## config.mk

```make
export PLATFORM = asap7
export DESIGN_NAME = apb_master_requester_flat
export DESIGN_NICKNAME = d
export VERILOG_FILES = /design/src/rtl/apb_master_requester_if.sv /design/src/rtl/apb_master_requester.sv /design/src/flat_wrapper.sv
export SDC_FILE = /design/constraint.sdc
export NUM_CORES = 1
export LEC_CHECK = 0
export ABC_AREA = 1
export BUFFER_PORTS_ARGS = -buffer_cell BUFx2_ASAP7_75t_R
export CAP_MARGIN = 20
export CORE_MARGIN = 0.75
export CORE_UTILIZATION = 25
export CORNER = TC
export DETAILED_ROUTE_END_ITERATION = 16
export PLACE_DENSITY = 0.51
export SYNTH_ARGS = -nofsm -noshare
export SYNTH_HDL_FRONTEND = slang
export SYNTH_SLANG_ARGS = --single-unit
```

## constraint.sdc

```tcl
# times in ps, capacitances in fF
create_clock -name pclk_i -period 450 [get_ports pclk_i]
set_input_delay 45 -clock pclk_i [delete_from_list [all_inputs] [get_ports pclk_i]]
set_output_delay 45 -clock pclk_i [all_outputs]
set_load 2 [all_outputs]
```

## src/rtl/apb_master_requester_if.sv

```systemverilog
// Command, response and APB bus bundle for the requester; master = requester side.
interface apb_master_requester_if #(
  parameter int DATA_WIDTH = 8,
  parameter int ADDR_WIDTH = 8
);
  logic                  cmd_valid_i;
  logic                  cmd_ready_o;
  logic                  cmd_write_i;
  logic [ADDR_WIDTH-1:0] cmd_addr_i;
  logic [DATA_WIDTH-1:0] cmd_wdata_i;
  logic                  rsp_valid_o;
  logic                  rsp_ready_i;
  logic [DATA_WIDTH-1:0] rsp_rdata_o;
  logic                  rsp_error_o;
  logic                  psel_o;
  logic                  penable_o;
  logic                  pwrite_o;
  logic [ADDR_WIDTH-1:0] paddr_o;
  logic [DATA_WIDTH-1:0] pwdata_o;
  logic [DATA_WIDTH-1:0] prdata_i;
  logic                  pready_i;

  modport master (
    input  cmd_valid_i, cmd_write_i, cmd_addr_i, cmd_wdata_i, rsp_ready_i,
           prdata_i, pready_i,
    output cmd_ready_o, rsp_valid_o, rsp_rdata_o, rsp_error_o,
           psel_o, penable_o, pwrite_o, paddr_o, pwdata_o
  );

  modport slave (
    output cmd_valid_i, cmd_write_i, cmd_addr_i, cmd_wdata_i, rsp_ready_i,
           prdata_i, pready_i,
    input  cmd_ready_o, rsp_valid_o, rsp_rdata_o, rsp_error_o,
           psel_o, penable_o, pwrite_o, paddr_o, pwdata_o
  );
endinterface

```

## src/rtl/apb_master_requester.sv

```systemverilog
// APB requester: one command -> SETUP+ACCESS transfer with pready timeout -> held response.
// Zero-wait latency: accept edge N, response visible after edge N+2; cmd_ready only in IDLE.
module apb_master_requester #(
  parameter int DATA_WIDTH     = 8,
  parameter int ADDR_WIDTH     = 8,
  parameter int TIMEOUT_CYCLES = 16
) (
  input  logic                  pclk_i,
  input  logic                  preset_i,
  apb_master_requester_if.master bus
);
  localparam int CW = (TIMEOUT_CYCLES > 0) ? $clog2(TIMEOUT_CYCLES + 1) : 1;
  localparam logic [CW-1:0] CNT_LAST = (TIMEOUT_CYCLES > 0) ? CW'(TIMEOUT_CYCLES - 1) : '0;
  localparam logic [CW-1:0] CNT_MAX  = '1;

  typedef enum logic [1:0] {IDLE, SETUP, ACCESS, RESP} state_t;

  state_t                state_q;
  logic                  psel_q;
  logic                  penable_q;
  logic                  pwrite_q;
  logic [ADDR_WIDTH-1:0] paddr_q;
  logic [DATA_WIDTH-1:0] pwdata_q;
  logic                  rsp_valid_q;
  logic [DATA_WIDTH-1:0] rsp_rdata_q;
  logic                  rsp_error_q;
  logic [CW-1:0]         cnt_q;
  logic                  timeout_hit;

  // Counter holds the number of wait cycles already spent in ACCESS.
  assign timeout_hit = (TIMEOUT_CYCLES != 0) && (cnt_q == CNT_LAST);

  always_ff @(posedge pclk_i or posedge preset_i) begin
    if (preset_i) begin
      state_q     <= IDLE;
      psel_q      <= 1'b0;
      penable_q   <= 1'b0;
      pwrite_q    <= 1'b0;
      paddr_q     <= '0;
      pwdata_q    <= '0;
      rsp_valid_q <= 1'b0;
      rsp_rdata_q <= '0;
      rsp_error_q <= 1'b0;
      cnt_q       <= '0;
    end else begin
      case (state_q)
        IDLE: begin
          if (bus.cmd_valid_i) begin
            paddr_q   <= bus.cmd_addr_i;
            pwrite_q  <= bus.cmd_write_i;
            pwdata_q  <= bus.cmd_write_i ? bus.cmd_wdata_i : '0;
            psel_q    <= 1'b1;
            penable_q <= 1'b0;
            state_q   <= SETUP;
          end
        end
        SETUP: begin
          penable_q <= 1'b1;
          cnt_q     <= '0;
          state_q   <= ACCESS;
        end
        ACCESS: begin
          if (bus.pready_i) begin
            rsp_rdata_q <= pwrite_q ? '0 : bus.prdata_i;
            rsp_error_q <= 1'b0;
            psel_q      <= 1'b0;
            penable_q   <= 1'b0;
            rsp_valid_q <= 1'b1;
            state_q     <= RESP;
          end else if (timeout_hit) begin
            rsp_rdata_q <= '0;
            rsp_error_q <= 1'b1;
            psel_q      <= 1'b0;
            penable_q   <= 1'b0;
            rsp_valid_q <= 1'b1;
            state_q     <= RESP;
          end else if (cnt_q != CNT_MAX) begin
            cnt_q <= cnt_q + CW'(1);
          end
        end
        RESP: begin
          if (bus.rsp_ready_i) begin
            rsp_valid_q <= 1'b0;
            state_q     <= IDLE;
          end
        end
        default: state_q <= IDLE;
      endcase
    end
  end

  assign bus.cmd_ready_o = (state_q == IDLE);
  assign bus.psel_o      = psel_q;
  assign bus.penable_o   = penable_q;
  assign bus.pwrite_o    = pwrite_q;
  assign bus.paddr_o     = paddr_q;
  assign bus.pwdata_o    = pwdata_q;
  assign bus.rsp_valid_o = rsp_valid_q;
  assign bus.rsp_rdata_o = rsp_rdata_q;
  assign bus.rsp_error_o = rsp_error_q;
endmodule

```

## src/flat_wrapper.sv

```systemverilog
// flat-port wrapper written by rule: the top's interface ports become plain ports
module apb_master_requester_flat 
#(
  parameter int DATA_WIDTH     = 8,
  parameter int ADDR_WIDTH     = 8,
  parameter int TIMEOUT_CYCLES = 16
)
  (pclk_i, preset_i, bus_cmd_valid_i, bus_cmd_write_i, bus_cmd_addr_i, bus_cmd_wdata_i, bus_rsp_ready_i, bus_prdata_i, bus_pready_i, bus_cmd_ready_o, bus_rsp_valid_o, bus_rsp_rdata_o, bus_rsp_error_o, bus_psel_o, bus_penable_o, bus_pwrite_o, bus_paddr_o, bus_pwdata_o);
  apb_master_requester_if #(.DATA_WIDTH(DATA_WIDTH), .ADDR_WIDTH(ADDR_WIDTH)) bus_i ();
  input  logic pclk_i;
  input  logic preset_i;
  input wire logic [$bits(bus_i.cmd_valid_i)-1:0] bus_cmd_valid_i;
  input wire logic [$bits(bus_i.cmd_write_i)-1:0] bus_cmd_write_i;
  input wire logic [$bits(bus_i.cmd_addr_i)-1:0] bus_cmd_addr_i;
  input wire logic [$bits(bus_i.cmd_wdata_i)-1:0] bus_cmd_wdata_i;
  input wire logic [$bits(bus_i.rsp_ready_i)-1:0] bus_rsp_ready_i;
  input wire logic [$bits(bus_i.prdata_i)-1:0] bus_prdata_i;
  input wire logic [$bits(bus_i.pready_i)-1:0] bus_pready_i;
  output wire logic [$bits(bus_i.cmd_ready_o)-1:0] bus_cmd_ready_o;
  output wire logic [$bits(bus_i.rsp_valid_o)-1:0] bus_rsp_valid_o;
  output wire logic [$bits(bus_i.rsp_rdata_o)-1:0] bus_rsp_rdata_o;
  output wire logic [$bits(bus_i.rsp_error_o)-1:0] bus_rsp_error_o;
  output wire logic [$bits(bus_i.psel_o)-1:0] bus_psel_o;
  output wire logic [$bits(bus_i.penable_o)-1:0] bus_penable_o;
  output wire logic [$bits(bus_i.pwrite_o)-1:0] bus_pwrite_o;
  output wire logic [$bits(bus_i.paddr_o)-1:0] bus_paddr_o;
  output wire logic [$bits(bus_i.pwdata_o)-1:0] bus_pwdata_o;
  assign bus_i.cmd_valid_i = bus_cmd_valid_i;
  assign bus_i.cmd_write_i = bus_cmd_write_i;
  assign bus_i.cmd_addr_i = bus_cmd_addr_i;
  assign bus_i.cmd_wdata_i = bus_cmd_wdata_i;
  assign bus_i.rsp_ready_i = bus_rsp_ready_i;
  assign bus_i.prdata_i = bus_prdata_i;
  assign bus_i.pready_i = bus_pready_i;
  assign bus_cmd_ready_o = bus_i.cmd_ready_o;
  assign bus_rsp_valid_o = bus_i.rsp_valid_o;
  assign bus_rsp_rdata_o = bus_i.rsp_rdata_o;
  assign bus_rsp_error_o = bus_i.rsp_error_o;
  assign bus_psel_o = bus_i.psel_o;
  assign bus_penable_o = bus_i.penable_o;
  assign bus_pwrite_o = bus_i.pwrite_o;
  assign bus_paddr_o = bus_i.paddr_o;
  assign bus_pwdata_o = bus_i.pwdata_o;
  apb_master_requester #(.DATA_WIDTH(DATA_WIDTH), .ADDR_WIDTH(ADDR_WIDTH), .TIMEOUT_CYCLES(TIMEOUT_CYCLES)) u_core (.pclk_i(pclk_i), .preset_i(preset_i), .bus(bus_i));
endmodule
```

---- Word level (Yosys, flattened, before mapping) ----
Cells that the tools add are included.
storage, ports and cells
  register bits ........................... 36
  input bits .............................. 30
operators by class
  add/sub/neg operators ................... 1
  equal/unequal tests ..................... 11
  mux-type cells .......................... 24
  reductions and logical operators ........ 13
operator list
  kind                                                 number
  2-to-1 mux 8 bit                                     4
  2-to-1 mux 5 bit                                     3
  AND reduction 3 bit                                  4
  case mux 5 bit (2 select lines)                      1
  2-to-1 mux 1 bit                                     8
  2-to-1 mux 2 bit                                     4
  != test 2 bit, second input constant                 4
  case mux 2 bit (4 select lines)                      1
  nonzero test 2 bit                                   4
  adder 5 x 1 -> 5 bit, second input constant          1
  equality test 5 x 4 -> 1 bit, second input constant  1
  != test 5 bit, second input constant                 1
  equality test 2 bit, second input constant           2
  case mux 1 bit (2 select lines)                      2
  AND reduction 2 bit                                  2
  AND reduction 4 bit                                  1
  != test 3 x 2 -> 1 bit, second input constant        1
  case mux 1 bit (3 select lines)                      1
  nonzero test 3 bit                                   1
  equality test 2 x 1 -> 1 bit, second input constant  1
  logical NOT 2 bit                                    1
  != test 2 x 1 -> 1 bit, second input constant        1

---- Longest topological paths before layout ----
Gate-level depths: netlist (run 1).
  word-level depth ........................ 5
  gate-level depth with buffers ........... 6

---- Least setup slack after synthesis (run 1) ----
No wires, ideal clock.
  path kind ............................... register to register
  start ................................... reg u_core.state_q[0]
  end ..................................... reg u_core.pwdata_q[0] (netlist: u_core.bus.pwdata_o[0])
  setup time .............................. 20.7 ps
  data arrival time ....................... 198.0 ps
  required time ........................... 429.3 ps
  path slack .............................. 231.3 ps
  cell stages (with the launch flop) ...... 5
  buffers on the path ..................... 1
  period minus slack after synthesis ...... 218.7 ps
  cell sequence ........................... DFFASRHQNx1 > AND2x2 > NAND2x2 > BUFx2 > AO22x1
between the ends
  word-level cells in the longest chain between the ends .. 2
RTL lines
  what                                  line                        source
  start: declaration                    apb_master_requester.sv:18  state_t state_q;
  start signal: assignment              apb_master_requester.sv:35  state_q <= IDLE;
  start signal: assignment              apb_master_requester.sv:54  state_q <= SETUP;
  start signal: assignment              apb_master_requester.sv:60  state_q <= ACCESS;
  logical NOT 2 bit                     apb_master_requester.sv:46  case (state_q)
  AND reduction 2 bit (no source line)  -
  end signal: assignment                apb_master_requester.sv:51  pwdata_q <= bus.cmd_write_i ? bus.cmd_wdata_i : '0;
  end: declaration                      apb_master_requester.sv:23  logic [DATA_WIDTH-1:0] pwdata_q;
Every way passes these cells.
A chain may end at the register's enable or synchronous reset.

---- Worst setup path after layout (run 1) ----
  start ................................... reg u_core.state_q[0]
  end ..................................... out bus_cmd_ready_o
between the ends
  word-level cells in the longest chain between the ends .. 1
RTL lines
  what               line                        source
  logical NOT 2 bit  apb_master_requester.sv:92  assign bus.cmd_ready_o = (state_q == IDLE);
  end: declaration   flat_wrapper.sv:19          output wire logic [$bits(bus_i.cmd_ready_o)-1:0] bus_cmd_ready_o;
Every way passes these cells.

==> impl_results.md, run 1 <==
* Clock skew at 4.77 ps
* Crit path cell chain: AND2x2 -> BUFx2
* CP max stage delay at 89 ps
* CP max-delay cell: DFFASRHQNx1
* Clock latency on the worst-skew pair at 51 ps
* Starting DRT DRC Count at 26
* Sum Neg Setup Slack at 0 ps
* Wire per inst at 1.46 um
* Inserted Diodes at 0
* Vias after detailed routing at 1726
* Power Density at 12100 nW/um2
* Drt via density at 5.21
* Relative slew margins at 49.3%
* Fill cells at 494
* Post-CTS Resized at 0
* CP Class: flip-flop to primary output
* Synth Cell Area at 24.3 um2
* Global-route wire length before repair at 774 um
* Initial Util at 25.4%
* Gpl congestion at 0.524
* Area Overhead vs Synth at 33.8%
* CTS HTree Levels at 2
* DRC errors left at 0
* Final Critical Period at 274 ps
* Worst EP required at 405 ps
* Tot GR Track Use at 4.86%
* # Max-Cap Violations at 0
* Routed Antenna Nets at 0
* P_leak at 19.5 nW
* Die W at 11.4 um
* Post-Layout Cell Count at 331
* Hold path start: bus_cmd_wdata_i[4]
* Fraction of layout cells with a size suffix above 1 at 30.9%
* Final Max Tran Viols at 0
* Worst vdd ir at 2480 uV
* Clk slew on worst S/H paths at 34 ps
* Final period util at 60.8%
* Final setup viols at 0
* Final Hold Fails at 0
* Reg area at 13.6 um2
* Status: finished clean
* CTS Hold Bufs at 0
* FF-to-FF path depth at 3
* Placed instance count at 324
* DIE AREA at 129 um2
* IO Pins at 60
* Core Footprint at 95.5 um2
* Crit path arrival time at 229 ps
* Overflow after GRT at 0
* Row count at 36
* Commonest non-fill, non-tap cells in the layout: 65 x BUFx2, 38 x INVx1, 36 x DFFASRHQNx1, 36 x TIEHIx1, 23 x AO21x1
* Synth Instances at 163
* Area post-placement at 31.8 um2
* Pin count of the biggest net entering global routing at 20
* Most common cell after layout, fill and taps aside: BUFx2
* R2R Path End: u_core.bus.pwdata_o[3]
* R2r startpoint: u_core.state_q[0]
* Crit. End Element: primary output
* Final core occ at 34.0%
* CTS Sinks at 36
* Seq/Total Area, Yosys at 56.2%
* Port-buffer cells at 59
* Drt pass-1 iters at 2
* Hold depth at 2
* RSZ-0062 raised after global routing: no
* Vias in the first global route at 1673
* Hold Path Class: input port to flip-flop
* Slew @ Worst Pin at 162 ps
* Clk buf depth at 2
* TritonCTS clock tree: done
* # nets final at 289
* Avg Synthesized Cell Area at 0.149 um2
* CTS Buf Count at 5
* Max Freq at 3660 MHz
* R2R setup slack at 198 ps
* Yosys warning count at 1
* Final instance area at 32.5 um2
* Root Buffer: BUFx2
* Worst Path Max Fanout at 12
* Post-CTS Setup Bufs at 0
* Hpwl dp at 365 um
* Total wire length at 483 um
* Multi-input logic area at 8.38 um2
* Yosys cell types at 22
* Worst Hold Path EP: u_core.bus.pwdata_o[4]
* Seq cells post-synth at 36
* Die H at 11.4 um
* Critical path launch point type: flip-flop
[critical path: cells and delay by family, from the launching register on]
kind | cells | cell delay (ps)
flip-flops | 1 | 89
buffers and inverters | 1 | 33
AND/OR/NAND/NOR | 1 | 54
[flip-flops by register name (all words and copies together) (netlist names)]
| register | count |
|---|---|
| u_core.bus.paddr_o | 8 |
| u_core.bus.pwdata_o | 8 |
| u_core.bus.rsp_rdata_o | 8 |
| u_core.cnt_q | 5 |
| u_core.state_q | 2 |
| u_core.bus.penable_o | 1 |
| u_core.bus.psel_o | 1 |
| u_core.bus.pwrite_o | 1 |
| u_core.bus.rsp_error_o | 1 |
| u_core.bus.rsp_valid_o | 1 |
[layout make-up]
cell class | count | area share [%]
multi-input combinational | 81 | 25.8
sequential | 36 | 42.0
inverter | 39 | 5.34
clock buffer | 7 | 1.98
timing repair buffer | 60 | 13.5
tap | 72 | 6.47
tie | 36 | 4.85
[metrics by stage]
step / power [W] / hold WS (ps) / worst slack [ps]
2_1_floorplan: 0.000296 / 51.7 / 231
3_3_place_gp: 0.000346 / 56.9 / 204
3_5_place_dp: 0.000347 / 57.8 / 205
4_1_cts: 0.000399 / 4.51 / 174
5_1_grt: 0.000413 / 1.69 / 165
6_report: 0.000394 / 5.47 / 176
[synth_stat cells]
library cell  count  area (um2)
AOI21x1           4       0.467
NAND2x2           2       0.292
NOR2x1            5       0.437
BUFx3             2       0.175
BUFx2             4       0.292
NAND3x1           1       0.160
NAND2x1           5       0.437
AND2x2            3       0.262
OAI21x1           5       0.583
AO21x2            1       0.102
AOI211x1          1       0.175
AO22x1            8        1.05
AND4x1            8       0.816
OA21x2            2       0.204
INVx3             1      0.0729
TIEHIx1           1      0.0437
AND3x1            9       0.787
XOR2x2            1       0.160
INVx1            38        1.66
DFFASRHQNx1      36        13.6
NOR2x2            3       0.437
AO21x1           23        2.01
[report_power, final]
group / switching, W / total (W) / internal (W)
registers: 0.0000230 / 0.000159 / 0.000136
logic: 0.000102 / 0.000182 / 0.0000798
clock network: 0.0000298 / 0.0000526 / 0.0000228
total: 0.000155 / 0.000394 / 0.000239
[logic make-up (layout without fill, tap and decap cells)]
kind of cell	Yosys count	in the layout	synth area share (%)
buffers and inverters	45	106	9.07
DFF	36	36	56.2
AOI/OAI and AO/OA	44	44	18.9
and+or+nand+nor	36	36	15.0
xor gates and xnor gates	1	1	0.661
other	1	36	0.180
[worst max path at each step]
stage,startpoint,to,slack [ps],cells past startpoint
global placement,u_core.state_q[0],u_core.bus.pwdata_o[0],204,3
global route,u_core.state_q[0],bus_cmd_ready_o,165,2
detailed placement,u_core.state_q[0],u_core.bus.pwdata_o[0],205,3
finish,u_core.state_q[0],bus_cmd_ready_o,176,2
floorplan,u_core.state_q[0],u_core.bus.pwdata_o[0],231,4
CTS,u_core.state_q[0],bus_cmd_ready_o,174,2
[per-layer routing]
metal,routed length [um],vias up,share of wire [%],track usage [%]
M7,0,-,0,0
M6,0,0,0,0
M5,29,0,6.0,1.53
M4,38,42,7.9,2.14
M3,211,86,44,9.26
M2,204,922,42,11.0
M1,-,676,-,-
Power figures use the tool's default switching activity.
==> inputs of run 2 (changes only) <==
==> constraint.sdc (replaced) <==
# times in ps, capacitances in fF
create_clock -name pclk_i -period 280 [get_ports pclk_i]
set_input_delay 28 -clock pclk_i [delete_from_list [all_inputs] [get_ports pclk_i]]
set_output_delay 28 -clock pclk_i [all_outputs]
set_load 2 [all_outputs]
==> impl_results.md, run 2 (synthesis results as in run 1) <==
* Status: finished clean
* Fill cells at 507
* Clk slew on worst S/H paths at 34 ps
* Overflow after GRT at 0
* DIE AREA at 129 um2
* CTS HTree Levels at 2
* Clock Power Share at 13.8%
* Worst vdd ir at 4420 uV
* Inserted Diodes at 0
* Die W at 11.4 um
* Crit. End Element: primary output
* DRC errors left at 0
* Post-CTS Resized at 0
* Tot GR Track Use at 4.82%
* Final Max Tran Viols at 0
* Total wire length at 484 um
* Relative slew margins at 66.6%
* Clock latency on the worst-skew pair at 53 ps
* M3 wire length at 212 um
* Global-route wire length before repair at 772 um
* Final Critical Period at 256 ps
* RSZ-0062 raised after global routing: no
* Clk buf depth at 2
* Gpl congestion at 0.533
* Hold Path Class: input port to flip-flop
* P_leak at 20.7 nW
* Final Hold Fails at 0
* Initial Util at 25.4%
* Min Hold Slack at 3.11 ps
* Root Buffer: BUFx2
* Hold depth at 3
* Final setup viols at 0
* Crit path arrival time at 228 ps
* Commonest non-fill, non-tap cells in the layout: 79 x BUFx2, 38 x INVx1, 36 x DFFASRHQNx1, 36 x TIEHIx1, 23 x AO21x1
* Critical path launch point type: flip-flop
* Worst Path Max Fanout at 12
* CP Class: flip-flop to primary output
* Final instance area at 33.7 um2
* Core Footprint at 95.5 um2
* Internal power at 0.000388 W
* Routed Antenna Nets at 0
* CTS Sinks at 36
* Power Density at 19000 nW/um2
* Vias after detailed routing at 1789
* R2R setup slack at 35 ps
* FF-to-FF path depth at 3
* # Max-Cap Violations at 0
* Starting DRT DRC Count at 30
* Sum Neg Setup Slack at 0 ps
* Area Overhead vs Synth at 38.6%
* Power share of the combinational group at 46.1%
* Die H at 11.4 um
* Clock skew at 4.66 ps
* IO Pins at 60
* Final period util at 91.5%
* Worst EP required at 252 ps
* Multi-input logic area at 8.38 um2
* Reg area at 13.6 um2
* Max Freq at 3900 MHz
* Sequential power share at 40.1%
* Uppermost layer routed: M5
* Drt via density at 5.16
* # nets final at 304
* CTS Buf Count at 5
* Wire per inst at 1.39 um
* Fraction of layout cells with a size suffix above 1 at 34.9%
* TritonCTS clock tree: done
* Wire length on M4 at 47 um
* Port-buffer cells at 59
* Hpwl dp at 355 um
* Drt pass-1 iters at 3
* Slew @ Worst Pin at 107 ps
* Area post-placement at 31.9 um2
* Pin count of the biggest net entering global routing at 37
* Row count at 36
* Most common cell after layout, fill and taps aside: BUFx2
* Wire length on M2 at 195 um
* Net Switching at 0.000252 W
* Switching part of the total at 39.4%
* Vias in the first global route at 1695
-- run 2: critical path: stages, from the launching register on --
cell and delay, ps:
DFFASRHQNx1 89, AND2x2 53, BUFx2 33
-- run 2: power groups by stage --
stage | Sequential, W | Clock [W] | Combinational [W]
after detailed placement | 0.000262 | 0 | 0.000294
after CTS | 0.000257 | 0.0000914 | 0.000298
after global routing | 0.000261 | 0.0000949 | 0.000314
after floorplan | 0.000254 | 0 | 0.000222
after global placement | 0.000262 | 0 | 0.000294
final | 0.000257 | 0.0000884 | 0.000295
-- run 2: worst paths after layout --
kind                                              to            startpoint
min in group asynchronous  u_core.bus.rsp_rdata_o[0]              preset_i
max in group asynchronous      u_core.bus.paddr_o[0]              preset_i
max reg2reg                   u_core.bus.pwdata_o[1]     u_core.state_q[0]
min                        u_core.bus.rsp_rdata_o[0]       bus_prdata_i[0]
max                                  bus_cmd_ready_o     u_core.state_q[0]
min reg2reg                     u_core.bus.penable_o  u_core.bus.penable_o
-- run 2: per-stage QoR --
step / power (W) / utilization, % / setup slack [ps] / instances
floorplan: 0.000476 / - / 61.3 / 198
global placement: 0.000556 / 33.4 / 40.3 / 325
detailed placement: 0.000556 / 33.4 / 37.7 / 325
CTS: 0.000647 / 35.0 / 20.3 / 344
global route: 0.000669 / 35.2 / 13.0 / 347
finish: 0.000640 / 35.2 / 23.9 / 347
-- run 2: layer usage --
metal  vias up  track usage [%]
M3          98             8.50
M1         707                -
M7           -                0
M6           0                0
M5           0             1.72
M4          44             2.36
M2         940             11.3
-- run 2: cell type report --
type	count	area share [%]
well taps	72	6.24
flip-flops and latches	36	40.6
repair buffers	75	16.3
clock inverters	1	0.217
multi-input cells	81	24.9
tie cells	36	4.68
clock buffers	7	1.91
inverters	39	5.16
-- run 2: repair_timing --
action | 4_1_cts | 5_1_grt
endpoints found under the hold margin | 11 | 3
hold buffers | 11 | 3
setup buffers | 0 | 0
==> inputs of run 3 (changes only) <==
==> constraint.sdc (replaced) <==
# times in ps, capacitances in fF
create_clock -name pclk_i -period 290 [get_ports pclk_i]
set_input_delay 29 -clock pclk_i [delete_from_list [all_inputs] [get_ports pclk_i]]
set_output_delay 29 -clock pclk_i [all_outputs]
set_load 2 [all_outputs]
==> impl_results.md, run 3 (synthesis results as in run 1) <==
* Crit. End Element: primary output
* IO Pins at 60
* Gpl congestion at 0.520
* DIE AREA at 129 um2
* Wire per inst at 1.41 um
* Final Critical Period at 257 ps
* Status: finished clean
* Root Buffer: BUFx2
* Worst Path Max Fanout at 12
* R2R setup slack at 42 ps
* Vias after detailed routing at 1786
* Area Overhead vs Synth at 37.5%
* GRT M3 Usage at 9.14%
* Final WS setup at 32.9 ps
* Commonest non-fill, non-tap cells in the layout: 78 x BUFx2, 38 x INVx1, 36 x DFFASRHQNx1, 36 x TIEHIx1, 23 x AO21x1
* Crit path arrival time at 228 ps
* Final Max Tran Viols at 0
* Final Hold Fails at 0
* M2 usage at 10.7%
* Hold Path Class: input port to flip-flop
* Post-CTS Resized at 0
* Drt pass-1 iters at 2
* R2r startpoint: u_core.state_q[0]
* Clk slew on worst S/H paths at 31 ps
* CTS Sinks at 36
* R2R Path End: u_core.bus.pwdata_o[7]
* CTS HTree Levels at 2
* # nets final at 301
* FF-to-FF path depth at 3
* Total wire length at 486 um
* Overflow after GRT at 0
* P_leak at 20.3 nW
* Slew @ Worst Pin at 113 ps
* Worst Hold Path EP: u_core.bus.paddr_o[7]
* Grt peak-use layer: M2
* Fraction of layout cells with a size suffix above 1 at 34.2%
* Hold path start: bus_cmd_addr_i[7]
* Fill cells at 496
* Sum Neg Setup Slack at 0 ps
* DRC errors left at 0
* Clk buf depth at 2
* Starting DRT DRC Count at 38
* # Max-Cap Violations at 0
* Most common cell after layout, fill and taps aside: BUFx2
* Final period util at 88.6%
* Multi-input logic area at 8.38 um2
* CP Class: flip-flop to primary output
* Routed Antenna Nets at 0
* Clock latency on the worst-skew pair at 51 ps
* TritonCTS clock tree: done
* Die H at 11.4 um
* Hpwl dp at 353 um
* Final setup viols at 0
* Power Density at 18400 nW/um2
* Global-route wire length before repair at 780 um
* Reg area at 13.6 um2
* Hold depth at 3
* Post-CTS Setup Bufs at 0
* Inserted Diodes at 0
* Drt via density at 5.19
* CTS Buf Count at 5
* GR Layer Usage M4 at 2.27%
* Row count at 36
* Port-buffer cells at 59
* Initial Util at 25.4%
* Tot GR Track Use at 4.83%
* Clock skew at 4.04 ps
* Relative slew margins at 64.8%
* Pre-CTS worst setup slack at 45.0 ps
* Critical path launch point type: flip-flop
* Worst EP required at 261 ps
* Pin count of the biggest net entering global routing at 37
* Crit. Startpoint: u_core.state_q[0]
* Worst vdd ir at 3930 uV
* Vias in the first global route at 1729
* RSZ-0062 raised after global routing: no
* Die W at 11.4 um
* Max Freq at 3890 MHz
* Core Footprint at 95.5 um2
-- run 3: changes by cell type in the layout (fill, tap and decap cells not counted), sizes merged --
cell	change
BUF	-2
INV	-1
-- run 3: power breakdown --
group | switching [W] | internal (W)
clock network | 0.0000459 | 0.0000358
registers | 0.0000362 | 0.000211
logic | 0.000159 | 0.000126
-- run 3: cell type report --
type / instances / share of cell area (%)
clock buffers: 8 / 2.05
well taps: 72 / 6.29
repair buffers: 72 / 15.8
flip-flops and latches: 36 / 40.9
tie cells: 36 / 4.72
inverters: 39 / 5.20
multi-input cells: 81 / 25.1
-- run 3: how the worst max path moves through the flow --
stage,cells past startpoint,slack (ps),end
after floorplan,4,71,u_core.bus.pwdata_o[0]
after global routing,2,23,bus_cmd_ready_o
after global placement,3,44,u_core.bus.pwdata_o[3]
final,2,33,bus_cmd_ready_o
after detailed placement,3,45,u_core.bus.pwdata_o[0]
after CTS,2,30,bus_cmd_ready_o
-- run 3: stage by stage --
| step | hold slack, ps | area, um2 | total power, W | std cells | util (%) |
|---|---|---|---|---|---|
| after global placement | 52.3 | 31.8 | 0.000538 | 324 | 33.3 |
| after detailed placement | 52.8 | 31.8 | 0.000538 | 324 | 33.3 |
| final | 5.04 | 33.4 | 0.000614 | 344 | 35.0 |
| after floorplan | 35.7 | 25.8 | 0.000460 | 198 | - |
| after CTS | 0.849 | 33.1 | 0.000621 | 340 | 34.6 |
| after global routing | 0.545 | 33.4 | 0.000643 | 344 | 35.0 |
-- run 3: worst max-delay path, stage by stage (launching register included) --
cell         delay, ps
DFFASRHQNx1         90
AND2x2              54
BUFx2               33
-- run 3: repair_timing --
item,CTS,global route
hold endpoints to repair,8,4
endpoints found under the setup margin,0,0
hold buffers,8,4
-- run 3: layer usage --
| layer | share of wire (%) | wire length, um |
|---|---|---|
| M2 | 40 | 196 |
| M3 | 46 | 225 |
| M4 | 7.8 | 38 |
| M5 | 5.3 | 26 |
| M6 | 0 | 0 |
| M7 | 0 | 0 |
